File: src/rtl/axi_m_arbiter_pkg.sv
// Shared definitions for the two-requester arbiter in front of axi_master:
// bus widths, AXI response codes, arbiter FSM state encodings and the
// completion-event helper.
package axi_m_arbiter_pkg;

    localparam int AXI_ADDR_WIDTH = 32;
    localparam int AXI_DATA_WIDTH = 32;
    localparam int AXI_STRB_WIDTH = 4;

    localparam logic [1:0] RESP_OKAY   = 2'b00;
    localparam logic [1:0] RESP_SLVERR = 2'b10;

    typedef enum logic [1:0] {
        ST_IDLE  = 2'b00,
        ST_ISSUE = 2'b01,
        ST_WAIT  = 2'b10
    } arb_state_e;

    // The completion event depends on the command type: a read finishes on
    // read-data-valid and a write on the B handshake. The other event is ignored.
    function automatic logic is_complete(input logic rd0_wr1,
                                         input logic rd_valid,
                                         input logic wr_done);
        logic res;
        if (rd0_wr1) begin
            res = wr_done;
        end else begin
            res = rd_valid;
        end
        return res;
    endfunction

endpackage

File: src/rtl/axi_m_arbiter_rr_pick.sv
// Two-input round-robin select. When both inputs request, the requester that
// did not win last time is picked. With a single request that request wins.
// The output is only meaningful while req_i is non-zero.
module axi_m_arbiter_rr_pick (
    input  logic [1:0] req_i,
    input  logic       last_i,
    output logic       grant_o
);

    // Pick the requester index from the request vector and the last winner.
    always_comb begin
        grant_o = 1'b0;
        case (req_i)
            2'b01:   grant_o = 1'b0;
            2'b10:   grant_o = 1'b1;
            2'b11:   grant_o = ~last_i;
            default: grant_o = 1'b0;
        endcase
    end

endmodule

File: src/rtl/axi_m_arbiter.sv
// Two-requester arbiter sharing one axi_master command port between
// instruction fetch (requester 0) and the load/store unit (requester 1).
// One transaction is outstanding at a time. The selected command is latched
// and held on dn_* until completion. The completion is routed back to the
// granted requester combinationally, in the same cycle it arrives.
//
// Build option: define ARB_FIXED_PRIO_EN for fixed priority, in which
// requester 1 always wins a simultaneous request. The default is round-robin.
module axi_m_arbiter
    import axi_m_arbiter_pkg::*;
#(
    parameter int ADDR_W = AXI_ADDR_WIDTH,
    parameter int DATA_W = AXI_DATA_WIDTH,
    parameter int STRB_W = AXI_STRB_WIDTH
) (
    input  logic              ACLK,
    input  logic              ARESETn,

    input  logic              rq0_access,
    input  logic              rq0_rd0_wr1,
    input  logic [ADDR_W-1:0] rq0_addr,
    input  logic [DATA_W-1:0] rq0_write_data,
    input  logic [STRB_W-1:0] rq0_write_strobe,
    output logic [DATA_W-1:0] rq0_read_data,
    output logic [1:0]        rq0_resp,
    output logic              rq0_done,

    input  logic              rq1_access,
    input  logic              rq1_rd0_wr1,
    input  logic [ADDR_W-1:0] rq1_addr,
    input  logic [DATA_W-1:0] rq1_write_data,
    input  logic [STRB_W-1:0] rq1_write_strobe,
    output logic [DATA_W-1:0] rq1_read_data,
    output logic [1:0]        rq1_resp,
    output logic              rq1_done,

    output logic              dn_access,
    output logic              dn_rd0_wr1,
    output logic [ADDR_W-1:0] dn_addr,
    output logic [DATA_W-1:0] dn_write_data,
    output logic [STRB_W-1:0] dn_write_strobe,
    input  logic [DATA_W-1:0] dn_read_data,
    input  logic              dn_read_data_valid,
    input  logic [1:0]        dn_resp,
    input  logic              dn_write_done,

    output logic              busy
);

    arb_state_e        state_q;
    logic              grant_q;
    logic              busy_q;
    logic              dn_access_q;
    logic              dn_rd0_wr1_q;
    logic [ADDR_W-1:0] dn_addr_q;
    logic [DATA_W-1:0] dn_write_data_q;
    logic [STRB_W-1:0] dn_write_strobe_q;

    logic [1:0]        req_s;
    logic              pick_s;
    logic              done_s;

    assign req_s = {rq1_access, rq0_access};

`ifdef ARB_FIXED_PRIO_EN
    // Fixed priority: the load/store unit wins whenever it requests.
    always_comb begin
        pick_s = 1'b0;
        if (rq1_access) begin
            pick_s = 1'b1;
        end else begin
            pick_s = 1'b0;
        end
    end
`else
    logic rr_last_q;

    axi_m_arbiter_rr_pick u_rr_pick (
        .req_i   (req_s),
        .last_i  (rr_last_q),
        .grant_o (pick_s)
    );

    // Remember the last completed winner. It resets to 1 so requester 0 wins first.
    always_ff @(posedge ACLK or negedge ARESETn) begin
        if (!ARESETn) begin
            rr_last_q <= 1'b1;
        end else if (done_s) begin
            rr_last_q <= grant_q;
        end else begin
            rr_last_q <= rr_last_q;
        end
    end
`endif

    // Completion of the granted command. Events are only accepted in WAIT.
    always_comb begin
        done_s = 1'b0;
        if (state_q == ST_WAIT) begin
            done_s = is_complete(dn_rd0_wr1_q, dn_read_data_valid, dn_write_done);
        end else begin
            done_s = 1'b0;
        end
    end

    // Arbiter FSM: arbitrate in IDLE, pulse dn_access in ISSUE, hold fields in WAIT.
    always_ff @(posedge ACLK or negedge ARESETn) begin
        if (!ARESETn) begin
            state_q           <= ST_IDLE;
            grant_q           <= 1'b0;
            busy_q            <= 1'b0;
            dn_access_q       <= 1'b0;
            dn_rd0_wr1_q      <= 1'b0;
            dn_addr_q         <= {ADDR_W{1'b0}};
            dn_write_data_q   <= {DATA_W{1'b0}};
            dn_write_strobe_q <= {STRB_W{1'b0}};
        end else begin
            case (state_q)
                ST_IDLE: begin
                    if (req_s != 2'b00) begin
                        grant_q     <= pick_s;
                        dn_access_q <= 1'b1;
                        busy_q      <= 1'b1;
                        state_q     <= ST_ISSUE;
                        if (pick_s) begin
                            dn_rd0_wr1_q      <= rq1_rd0_wr1;
                            dn_addr_q         <= rq1_addr;
                            dn_write_data_q   <= rq1_write_data;
                            dn_write_strobe_q <= rq1_write_strobe;
                        end else begin
                            dn_rd0_wr1_q      <= rq0_rd0_wr1;
                            dn_addr_q         <= rq0_addr;
                            dn_write_data_q   <= rq0_write_data;
                            dn_write_strobe_q <= rq0_write_strobe;
                        end
                    end else begin
                        dn_access_q <= 1'b0;
                        busy_q      <= 1'b0;
                        state_q     <= ST_IDLE;
                    end
                end
                ST_ISSUE: begin
                    // One-cycle pulse so axi_master does not re-trigger on return to its IDLE.
                    dn_access_q <= 1'b0;
                    busy_q      <= 1'b1;
                    state_q     <= ST_WAIT;
                end
                ST_WAIT: begin
                    dn_access_q <= 1'b0;
                    if (done_s) begin
                        busy_q  <= 1'b0;
                        state_q <= ST_IDLE;
                    end else begin
                        busy_q  <= 1'b1;
                        state_q <= ST_WAIT;
                    end
                end
                default: begin
                    dn_access_q <= 1'b0;
                    busy_q      <= 1'b0;
                    state_q     <= ST_IDLE;
                end
            endcase
        end
    end

    // Route the completion to the granted requester only; the other side stays 0.
    always_comb begin
        rq0_done      = 1'b0;
        rq0_resp      = 2'b00;
        rq0_read_data = {DATA_W{1'b0}};
        rq1_done      = 1'b0;
        rq1_resp      = 2'b00;
        rq1_read_data = {DATA_W{1'b0}};
        if (done_s) begin
            if (grant_q) begin
                rq1_done = 1'b1;
                rq1_resp = dn_resp;
                if (dn_rd0_wr1_q) begin
                    rq1_read_data = {DATA_W{1'b0}};
                end else begin
                    rq1_read_data = dn_read_data;
                end
            end else begin
                rq0_done = 1'b1;
                rq0_resp = dn_resp;
                if (dn_rd0_wr1_q) begin
                    rq0_read_data = {DATA_W{1'b0}};
                end else begin
                    rq0_read_data = dn_read_data;
                end
            end
        end else begin
            rq0_done = 1'b0;
            rq1_done = 1'b0;
        end
    end

    assign dn_access       = dn_access_q;
    assign dn_rd0_wr1      = dn_rd0_wr1_q;
    assign dn_addr         = dn_addr_q;
    assign dn_write_data   = dn_write_data_q;
    assign dn_write_strobe = dn_write_strobe_q;
    assign busy            = busy_q;

endmodule

File: config.mk
export PLATFORM = ihp-sg13g2
export DESIGN_NAME = axi_m_arbiter
export DESIGN_NICKNAME = d
export VERILOG_FILES = /design/src/rtl/axi_m_arbiter_pkg.sv /design/src/rtl/axi_m_arbiter_rr_pick.sv /design/src/rtl/axi_m_arbiter.sv
export SDC_FILE = /design/constraint.sdc
export NUM_CORES = 1
export LEC_CHECK = 0
export ABC_CLOCK_PERIOD_IN_PS = 1000
export BUFFER_PORTS_ARGS = -buffer_cell sg13g2_buf_2
export CORE_MARGIN = 35
export CORE_UTILIZATION = 42
export CTS_CLUSTER_DIAMETER = 60
export DETAILED_ROUTE_END_ITERATION = 7
export GPL_ROUTABILITY_DRIVEN = 0
export PLACE_DENSITY = 0.82
export SETUP_SLACK_MARGIN = 0.05
export SLEW_MARGIN = 10
export SYNTH_ARGS = -nofsm -noshare
export SYNTH_HDL_FRONTEND = slang
export SYNTH_SLANG_ARGS = --single-unit
File: constraint.sdc
create_clock -name ACLK -period 1 [get_ports ACLK]
set_clock_uncertainty 0.2 [all_clocks]
set_input_delay 0.05 -clock ACLK [delete_from_list [all_inputs] [get_ports ACLK]]
set_output_delay 0.05 -clock ACLK [all_outputs]
set_load 0.05 [all_outputs]
==> results.sh, run 1 <==
export IMPL_drive_gt1_share_pct=45.66
export IMPL_hold_viol=1
export IMPL_max_cap_violations=0
export IMPL_dr_wl_metal3_mm=20.68
export IMPL_worstMarginPinSlew_ps=214.4
export IMPL_slew_headroom_pct=91.45
export IMPL_cts_buffers=17
export IMPL_via_count=8294
export IMPL_placed_area_um2=12950
export IMPL_fill_cells=547
export IMPL_synthTopCellsByArea="dfrbpq_1, a221oi_1, a22oi_1, o21ai_1, and2_1"
export IMPL_pwr_share_seq_pct=30.6
export IMPL_fmax_ghz=0.6390
export IMPL_core_um2=21030
export IMPL_cp_slowest_cell="dfrbpq_2"
export IMPL_finalCriticalPeriod_ps=1565
export IMPL_routed_wl_mm=52.37
export IMPL_drtIter0Drc=1152
export IMPL_cpMostUsedCell="buf_4"
export IMPL_critPathKind="flip-flop to primary output"
export IMPL_postLayoutCoreUtil_pct=85.94
export IMPL_whs_ps=-3.961
export IMPL_rsz0062_at_grt="yes"
export IMPL_die_area_um2=46890
export IMPL_powerDensity_nw_per_um2=1195
export IMPL_crit_arrival_ps=1310
export IMPL_taps=0
export IMPL_yosys_warnings=1
export IMPL_area_delta_synth_final_pct=100.4
export IMPL_htree_levels=4
export IMPL_stdcell_count=1198
export IMPL_p_sw_share_pct=38.99
export IMPL_io_pins=319
export IMPL_viasPerCell=6.923
export IMPL_grt_pass1_vias=7381
export IMPL_synthDistinctLibCells=25
export IMPL_crit_chain="mux2_2, nand3_1, buf_4, buf_4, nor2_2, buf_8"
export IMPL_start_util_pct=42.89
export IMPL_wl_per_cell_um=43.71
export IMPL_wl_metal4_mm=7.042
export IMPL_metal2Wirelength_mm=24.57
export IMPL_seq_area_frac_synth_pct=40.20
export IMPL_ys_flop_type="dfrbpq_1"
export IMPL_p_int_mw=13.18
export IMPL_layout_nets=1363
export IMPL_power_total_mw=21.60
export IMPL_cts_tree="done"
export IMPL_cts_root_buf="buf_8"
export IMPL_first_pass_iters=5
export IMPL_synth_area_per_cell_um2=14.59
export IMPL_peakVddDrop_mv=37.06
export IMPL_ctsLongestPathBuffers=2
export IMPL_io_buffers=318
export IMPL_setup_viol=144
export IMPL_fp_dieH_um=216.5
export IMPL_p_comb_share_pct=52.5
export IMPL_fin_setup_tns_ps=-46600
export IMPL_dp_cells=1013
export IMPL_path_max_fanout=8
export IMPL_grt_usage_pct=12.98
export IMPL_insertion_delay_ps=300
export IMPL_overflow=0
export IMPL_grt_start_max_net_pins=17
export IMPL_p_clk_share_pct=16.9
export IMPL_crit_path_start="dn_rd0_wr1$_DFFE_PN0P_"
export IMPL_power_leakage_nw=470.4
export IMPL_worstPathRequired_ps=750
export IMPL_syn_nets=796
export IMPL_antenna_left=0
export IMPL_design_area_um2=18070
export IMPL_ys_ff_latch=74
export IMPL_violations="negative hold slack, max-fanout violations, negative setup slack"
export IMPL_die_w_um=216.5
export IMPL_clk_pin_slew_ps=30
export IMPL_startpoint_type="flip-flop"
export IMPL_yosysTopAreaCell="dfrbpq_1"
export IMPL_dp_slack_ps=-165.5
export IMPL_cpPeakStageDelay_ps=190
export IMPL_power_switching_mw=8.420
export IMPL_antenna_found_initial=0
export IMPL_r2r_start="state_q[1]$_DFF_PN0_"
export IMPL_period_share_pct=156.5
export IMPL_hold_path_class="primary input to flip-flop"
export IMPL_end_kind="primary output"
export IMPL_hpwl_mm=29.97
export IMPL_final_max_slew_viol_count=0
export IMPL_status="finished, violations left"
export IMPL_hold_start="rq0_access"
export IMPL_cts_sinks=74
export IMPL_syn_inst=618
export IMPL_syn_area_um2=9019
export IMPL_synth_top_cell_area_share_pct=40.20
export IMPL_antenna_cells=0
export IMPL_fanout_violations=1
export IMPL_grt_pass1_wl_mm=66.65
export IMPL_drc=0
export IMPL_final_setup_worst_slack_ps=-564.9
export IMPL_rows=38
metal layers:
metal / vias up / part of all wire [%] / GRT usage (%)
Metal3: 878 / 39 / 18.53
Metal5: - / 0.14 / 0
Metal4: 11 / 13 / 1.562
Metal2: 4022 / 47 / 33.60
Metal1: 3383 / - / -
cell families after synthesis:
group	after synthesis	share of synthesized area, %
mux	1	0.2213
buf+inv	150	16.46
simple gates	183	16.42
flops	74	40.20
compound gates	210	26.69
synth_stat cells, types with 2 or more instances:
cell / number
a221oi_1: 69
inv_1: 74
buf_4: 21
dfrbpq_1: 74
inv_2: 2
o21ai_1: 70
buf_1: 10
nor2_1: 69
buf_2: 23
nand2_1: 34
a22oi_1: 69
nand2b_1: 4
or2_1: 2
buf_8: 18
and2_1: 69
flip-flops by register name, indices dropped and copies added, names as in the netlist:
name,count
dn_addr,32
dn_rd0_wr1,1
grant_q,1
dn_write_strobe,4
state_q,2
dn_write_data,32
busy,1
rr_last_q,1
final timing paths:
path,endpoint,slack (ps),depth (start not counted)
setup / recovery,rq1_read_data[1],-560,6
setup reg to reg,dn_rd0_wr1$_DFFE_PN0P_,-280,6
hold / removal,dn_addr[22]$_DFFE_PN0P_,-4,5
min in group asynchronous,dn_write_data[14]$_DFFE_PN0P_,310,3
max in group asynchronous,dn_write_strobe[0]$_DFFE_PN0P_,70,4
hold reg to reg,dn_write_data[4]$_DFFE_PN0P_,100,2
power by group through the flow:
stage / Combinational, mW / Sequential (mW) / Clock, mW
floorplan: 3.81 / 8.71 / 0
global placement: 8.39 / 6.47 / 0
detailed placement: 8.54 / 6.49 / 0
CTS: 9.96 / 6.49 / 3.62
global route: 11.8 / 6.69 / 3.75
finish: 11.3 / 6.62 / 3.64
repair_timing:
| item | 4_1_cts | 5_1_grt |
|---|---|---|
| hold endpoints to repair | 86 | 0 |
| resized for setup | 158 | 85 |
| pin swaps | 27 | 32 |
| hold buffers | 140 | 0 |
| setup endpoints to repair | 145 | 156 |
| setup buffers | 11 | 7 |
placed cells by master, fill, tap and decap left out, drive strengths merged:
master,count
buf,507
dlygate4sd3,140
inv,83
dfrbpq,74
o21ai,70
nor2,69
and2,69
a221oi,69
a22oi,69
nand2,34
nand2b,4
or2,2
nor2b,2
mux2,1
nand3b,1
nand3,1
nor3,1
a21o,1
a21oi,1
final cells by class:
cell class	count	area [µm²]	share of cell area, %
clock buffer	26	814.7	4.508
multi-input combinational	394	4244	23.48
timing repair buffer	621	8909	49.30
clock inverter	6	32.66	0.1807
sequential	74	3631	20.09
inverter	77	440.9	2.440
worst max-delay path, delay by kind of cell (launching register included):
kind / cells / cell delay, ps
buffers and inverters: 3 / 390
muxes: 1 / 170
and+or+nand+nor: 2 / 260
DFF: 1 / 190
No activity file was read; power rests on OpenSTA's default activity.
==> run 2: changes to the inputs <==
--- a/config.mk
+++ b/config.mk
@@ -5,16 +5,17 @@
 export SDC_FILE = /design/constraint.sdc
 export NUM_CORES = 1
 export LEC_CHECK = 0
-export ABC_CLOCK_PERIOD_IN_PS = 1000
+export ABC_CLOCK_PERIOD_IN_PS = 1800
 export BUFFER_PORTS_ARGS = -buffer_cell sg13g2_buf_2
+export CAP_MARGIN = 25
 export CORE_MARGIN = 35
-export CORE_UTILIZATION = 42
+export CORE_UTILIZATION = 51
 export CTS_CLUSTER_DIAMETER = 60
 export DETAILED_ROUTE_END_ITERATION = 7
 export GPL_ROUTABILITY_DRIVEN = 0
-export PLACE_DENSITY = 0.82
+export PLACE_DENSITY = 0.93
 export SETUP_SLACK_MARGIN = 0.05
-export SLEW_MARGIN = 10
+export SLEW_MARGIN = 40
 export SYNTH_ARGS = -nofsm -noshare
 export SYNTH_HDL_FRONTEND = slang
 export SYNTH_SLANG_ARGS = --single-unit
==> constraint.sdc (replaced) <==
create_clock -name ACLK -period 1.8 [get_ports ACLK]
set_clock_uncertainty 0.2 [all_clocks]
set_input_delay 0.09 -clock ACLK [delete_from_list [all_inputs] [get_ports ACLK]]
set_output_delay 0.09 -clock ACLK [all_outputs]
set_load 0.05 [all_outputs]
==> run 2 against run 1 <==
Compared with the run above:
- the flow finishes with violations (max-fanout violations)
- combinational power shrank 49%
- cell area shrank 19%
- sequential share of layout area is 4.6 points higher
- total power decreased by 51%
- final cell count fell by 3.8%
- first-iteration DRC count shrank 20%
- worst setup slack gained 600 ps
- sequential power decreased by 44%
- core utilization rose by 0.22 points
- sequential cell count stayed put
- via count down 8.7%
- highest routed layer unchanged
==> results.sh, run 2 (synthesis results as in run 1) <==
export IMPL_ctsLongestPathBuffers=2
export IMPL_grt_usage_pct=12.51
export IMPL_layout_nets=1326
export IMPL_io_buffers=318
export IMPL_io_pins=319
export IMPL_drc=0
export IMPL_drive_gt1_share_pct=31.77
export IMPL_antenna_cells=0
export IMPL_core_um2=17030
export IMPL_cp_slowest_cell="dfrbpq_2"
export IMPL_pwr_share_seq_pct=34.8
export IMPL_grt_pass1_wl_mm=56.97
export IMPL_insertion_delay_ps=330
export IMPL_peakVddDrop_mv=11.36
export IMPL_cts_sinks=74
export IMPL_critPathKind="flip-flop to primary output"
export IMPL_fp_dieH_um=203.0
export IMPL_p_clk_share_pct=10.7
export IMPL_die_area_um2=41200
export IMPL_fin_setup_tns_ps=0
export IMPL_whs_ps=62.87
export IMPL_via_count=7576
export IMPL_rows=34
export IMPL_dr_wl_metal3_mm=18.72
export IMPL_cts_tree="done"
export IMPL_hold_viol=0
export IMPL_wl_per_cell_um=37.97
export IMPL_crit_chain="nor2b_2, nand3b_1, buf_4, buf_1, buf_1, nor2_1, buf_2"
export IMPL_path_max_fanout=8
export IMPL_metal2Wirelength_mm=20.32
export IMPL_status="finished, violations left"
export IMPL_max_cap_violations=0
export IMPL_routed_wl_mm=43.74
export IMPL_drtIter0Drc=923
export IMPL_overflow=0
export IMPL_hpwl_mm=29.49
export IMPL_hold_path_class="primary input to flip-flop"
export IMPL_mostFrequentLayoutCell="buf_2"
export IMPL_powerDensity_nw_per_um2=720.2
export IMPL_cts_root_buf="buf_4"
export IMPL_power_leakage_nw=323.2
export IMPL_setup_viol=0
export IMPL_cts_buffers=17
export IMPL_finalCriticalPeriod_ps=1765
export IMPL_final_cell_mix="buf_2, dlygate4sd3_1, buf_1"
export IMPL_slew_headroom_pct=89.83
export IMPL_wl_metal4_mm=4.643
export IMPL_die_w_um=203.0
export IMPL_antenna_left=0
export IMPL_grt_start_max_net_pins=17
export IMPL_grt_pass1_vias=6822
export IMPL_crit_arrival_ps=1470
export IMPL_taps=0
export IMPL_p_comb_share_pct=54.5
export IMPL_startpoint_type="flip-flop"
export IMPL_viasPerCell=6.576
export IMPL_worstPathRequired_ps=1510
export IMPL_fmax_ghz=0.5666
export IMPL_cpMostUsedCell="buf_1"
export IMPL_period_share_pct=98.06
export IMPL_antenna_found_initial=0
export IMPL_final_max_slew_viol_count=0
export IMPL_rsz0062_at_grt="yes"
export IMPL_p_int_mw=6.396
export IMPL_cpPeakStageDelay_ps=210
export IMPL_worstMarginPinSlew_ps=255.0
export IMPL_power_total_mw=10.57
export IMPL_fanout_violations=1
export IMPL_htree_levels=4
export IMPL_clk_pin_slew_ps=30
export IMPL_power_switching_mw=4.170
export IMPL_end_kind="primary output"
export IMPL_first_pass_iters=5
export IMPL_start_util_pct=52.97
export IMPL_area_delta_synth_final_pct=62.64
export IMPL_violations="max-fanout violations"
export IMPL_p_sw_share_pct=39.46
-- run 2: worst max-delay path, delay by kind of cell (launching register included) --
family	cells	cell delay, ps
simple gates	3	390
flops	1	210
buf+inv	4	520
-- run 2: area by class of cell --
| class | count | area, µm² |
|---|---|---|
| timing repair buffer | 584 | 6265 |
| multi-input combinational | 394 | 3925 |
| sequential | 74 | 3627 |
| fill | 503 | 2357 |
| inverter | 77 | 428.2 |
| clock buffer | 17 | 391.9 |
| clock inverter | 6 | 32.66 |
-- run 2: per-layer routing --
| metal | GRT usage, % | vias up | part of all wire (%) |
|---|---|---|---|
| Metal1 | - | 3282 | - |
| Metal2 | 30.72 | 3615 | 46 |
| Metal3 | 19.30 | 662 | 43 |
| Metal4 | 1.335 | 17 | 11 |
| Metal5 | 0 | - | 0.15 |
-- run 2: repair_timing --
item	CTS	global route
setup endpoints to repair	20	85
setup buffers	2	4
hold buffers	141	0
endpoints found under the hold margin	76	0
pin swaps	1	4
resized for setup	2	34
-- run 2: path summary, 6_finish.rpt --
kind | start | endpoint | slack (ps) | cells past startpoint
setup / recovery | state_q[1]$_DFF_PN0_ | rq0_read_data[23] | 40 | 7
hold / removal | rq0_access | state_q[0]$_DFF_PN0_ | 60 | 5
setup reg to reg | rr_last_q$_DFFE_PN1P_ | dn_write_strobe[1]$_DFFE_PN0P_ | 40 | 6
hold reg to reg | rr_last_q$_DFFE_PN1P_ | rr_last_q$_DFFE_PN1P_ | 110 | 2
max in group asynchronous | ARESETn | dn_addr[2]$_DFFE_PN0P_ | 770 | 4
min in group asynchronous | ARESETn | dn_write_data[10]$_DFFE_PN0P_ | 180 | 2
-- run 2: power by group through the flow --
| stage | Combinational (mW) | Sequential, mW | Clock, mW |
|---|---|---|---|
| 2_1_floorplan | 1.73 | 4.83 | 0 |
| 3_3_place_gp | 4.10 | 3.60 | 0 |
| 3_5_place_dp | 4.19 | 3.63 | 0 |
| 4_1_cts | 5.41 | 3.62 | 1.12 |
| 5_1_grt | 6.02 | 3.72 | 1.20 |
| 6_report | 5.75 | 3.68 | 1.13 |
-- run 2: per-stage QoR --
stage               setup slack [ps]  instances  area (µm²)  util [%]
floorplan                      391.4        618        9019         -
global placement               427.2        982       11730     68.88
detailed placement             343.9        982       11730     68.88
CTS                            55.59       1148       14480     85.03
global route                  -20.46       1152       14670     86.16
finish                         35.00       1152       14670     86.16
==> run 3: changes to the inputs <==
--- a/config.mk
+++ b/config.mk
@@ -8,7 +8,7 @@
 export ABC_CLOCK_PERIOD_IN_PS = 1800
 export BUFFER_PORTS_ARGS = -buffer_cell sg13g2_buf_2
 export CAP_MARGIN = 25
-export CORE_MARGIN = 35
+export CORE_MARGIN = 22
 export CORE_UTILIZATION = 51
 export CTS_CLUSTER_DIAMETER = 60
 export DETAILED_ROUTE_END_ITERATION = 7
==> run 3 against run 2 <==
Compared with the run above:
- the flow still finishes with violations (max-fanout violations)
- wire length decreased by 20%
- first-iteration DRC count decreased by 29%
- combinational power decreased by 3%
- die area decreased by 24%
- register-to-register slack improved by 60 ps
- sequential power decreased by 1%
- non-clock buffer count increased by 2
- final cell count increased by 0.17%
- cell area decreased by 0.37%
- maximum frequency increased by 3.4%
- clock-buffer cell count unchanged
==> results.sh, run 3 (synthesis results as in run 1) <==
export IMPL_area_delta_synth_final_pct=62.04
export IMPL_cts_root_buf="buf_4"
export IMPL_fanout_violations=1
export IMPL_routed_wl_mm=35.09
export IMPL_viasPerCell=6.061
export IMPL_holdPathEnd="grant_q$_DFFE_PN0P_"
export IMPL_setup_viol=0
export IMPL_status="finished, violations left"
export IMPL_hold_path_class="primary input to flip-flop"
export IMPL_die_area_um2=31320
export IMPL_power_leakage_nw=346.1
export IMPL_cts_buffers=17
export IMPL_hold_viol=0
export IMPL_crit_arrival_ps=1710
export IMPL_start_util_pct=51.46
export IMPL_cts_tree="done"
export IMPL_hold_depth=5
export IMPL_slew_headroom_pct=91.10
export IMPL_final_cell_mix="buf_2, dlygate4sd3_1, buf_1"
export IMPL_layout_nets=1328
export IMPL_cts_sinks=74
export IMPL_fmax_ghz=0.5860
export IMPL_peakVddDrop_mv=14.80
export IMPL_rows=35
export IMPL_max_cap_violations=0
export IMPL_antenna_left=0
export IMPL_drtIter0Drc=653
export IMPL_grt_usage_pct=14.36
export IMPL_violations="max-fanout violations"
export IMPL_drc=0
export IMPL_antenna_found_initial=0
export IMPL_powerDensity_nw_per_um2=706.6
export IMPL_io_buffers=318
export IMPL_insertion_delay_ps=320
export IMPL_path_max_fanout=8
export IMPL_core_um2=17530
export IMPL_first_pass_iters=5
export IMPL_dp_slack_ps=414.8
export IMPL_worstMarginPinSlew_ps=223.1
export IMPL_hpwl_mm=24.13
export IMPL_via_count=6994
export IMPL_fp_dieH_um=177.0
export IMPL_fin_setup_tns_ps=0
export IMPL_finalCriticalPeriod_ps=1706
export IMPL_grt_pass1_vias=6585
export IMPL_htree_levels=4
export IMPL_grt_pass1_wl_mm=49.88
export IMPL_rsz0062_at_grt="no"
export IMPL_ctsLongestPathBuffers=2
export IMPL_startpoint_type="flip-flop"
export IMPL_whs_ps=23.64
export IMPL_critPathKind="flip-flop to flip-flop"
export IMPL_end_kind="flip-flop"
export IMPL_io_pins=319
export IMPL_r2r_cells=7
export IMPL_r2r_slack_ps=90
export IMPL_die_w_um=177.0
export IMPL_wl_per_cell_um=30.40
export IMPL_r2r_start="state_q[0]$_DFF_PN0_"
export IMPL_final_max_slew_viol_count=0
export IMPL_mostFrequentLayoutCell="buf_2"
export IMPL_clk_pin_slew_ps=30
export IMPL_antenna_cells=0
export IMPL_drive_gt1_share_pct=31.28
export IMPL_r2r_end="dn_write_data[31]$_DFFE_PN0P_"
export IMPL_grt_start_max_net_pins=17
export IMPL_final_setup_worst_slack_ps=93.56
export IMPL_overflow=0
export IMPL_taps=0
export IMPL_worstPathRequired_ps=1810
export IMPL_hold_start="rq1_access"
export IMPL_period_share_pct=94.80
[run 3: changes by cell type in the layout (fill, tap and decap cells not counted), sizes merged]
cell	previous run	this run
dlygate4sd3	141	143
[run 3: layout make-up]
cell class	instances	area, µm²
clock inverters	6	32.66
flip-flops and latches	74	3627
multi-input cells	394	3921
clock buffers	17	391.9
inverters	77	428.2
repair buffers	586	6214
fillers	593	2912
[run 3: routing by layer]
metal	share of wire, %	vias to the layer above	global-route usage, %	wire (µm)
Metal5	0	-	0	0
Metal4	9.4	0	2.118	3306
Metal3	43	457	21.46	15210
Metal2	47	3250	35.85	16570
Metal1	-	3287	-	-
[run 3: worst max path at each step]
stage | from | to | slack (ps)
CTS | rr_last_q$_DFFE_PN1P_ | dn_addr[5]$_DFFE_PN0P_ | 70
detailed placement | rq1_access | dn_addr[12]$_DFFE_PN0P_ | 410
floorplan | dn_rd0_wr1$_DFFE_PN0P_ | rq0_read_data[10] | 390
global placement | rq0_access | dn_write_data[8]$_DFFE_PN0P_ | 460
finish | state_q[0]$_DFF_PN0_ | dn_write_data[31]$_DFFE_PN0P_ | 90
global route | state_q[1]$_DFF_PN0_ | rq0_read_data[30] | 50
[run 3: per-stage QoR]
stage / std cells / power [mW] / utilization [%] / instance area, µm²
3_3_place_gp: 977 / 7.661 / 66.88 / 11720
6_report: 1154 / 10.33 / 83.39 / 14620
3_5_place_dp: 977 / 7.744 / 66.88 / 11720
2_1_floorplan: 618 / 6.561 / - / 9019
5_1_grt: 1154 / 10.76 / 83.39 / 14620
4_1_cts: 1143 / 10.06 / 82.63 / 14480
[run 3: repair_timing]
action / 4_1_cts / 5_1_grt
endpoints found under the setup margin: 0 / 85
hold buffers: 143 / 0
setup buffers: 0 / 11
gates resized for setup: 0 / 16
endpoints found under the hold margin: 82 / 0
[run 3: worst max-delay path, stage by stage (launching register included)]
cell and delay, ps:
dfrbpq_2 210, or2_2 200, buf_8 110, buf_2 100, buf_1 100, a221oi_1 150
a22oi_1 90, dlygate4sd3_1 410
[run 3: power breakdown]
part | internal, mW | total, mW | switching [mW]
sequential | 3.33 | 3.64 | 0.305
combinational | 2.37 | 5.56 | 3.19
clock | 0.679 | 1.13 | 0.454
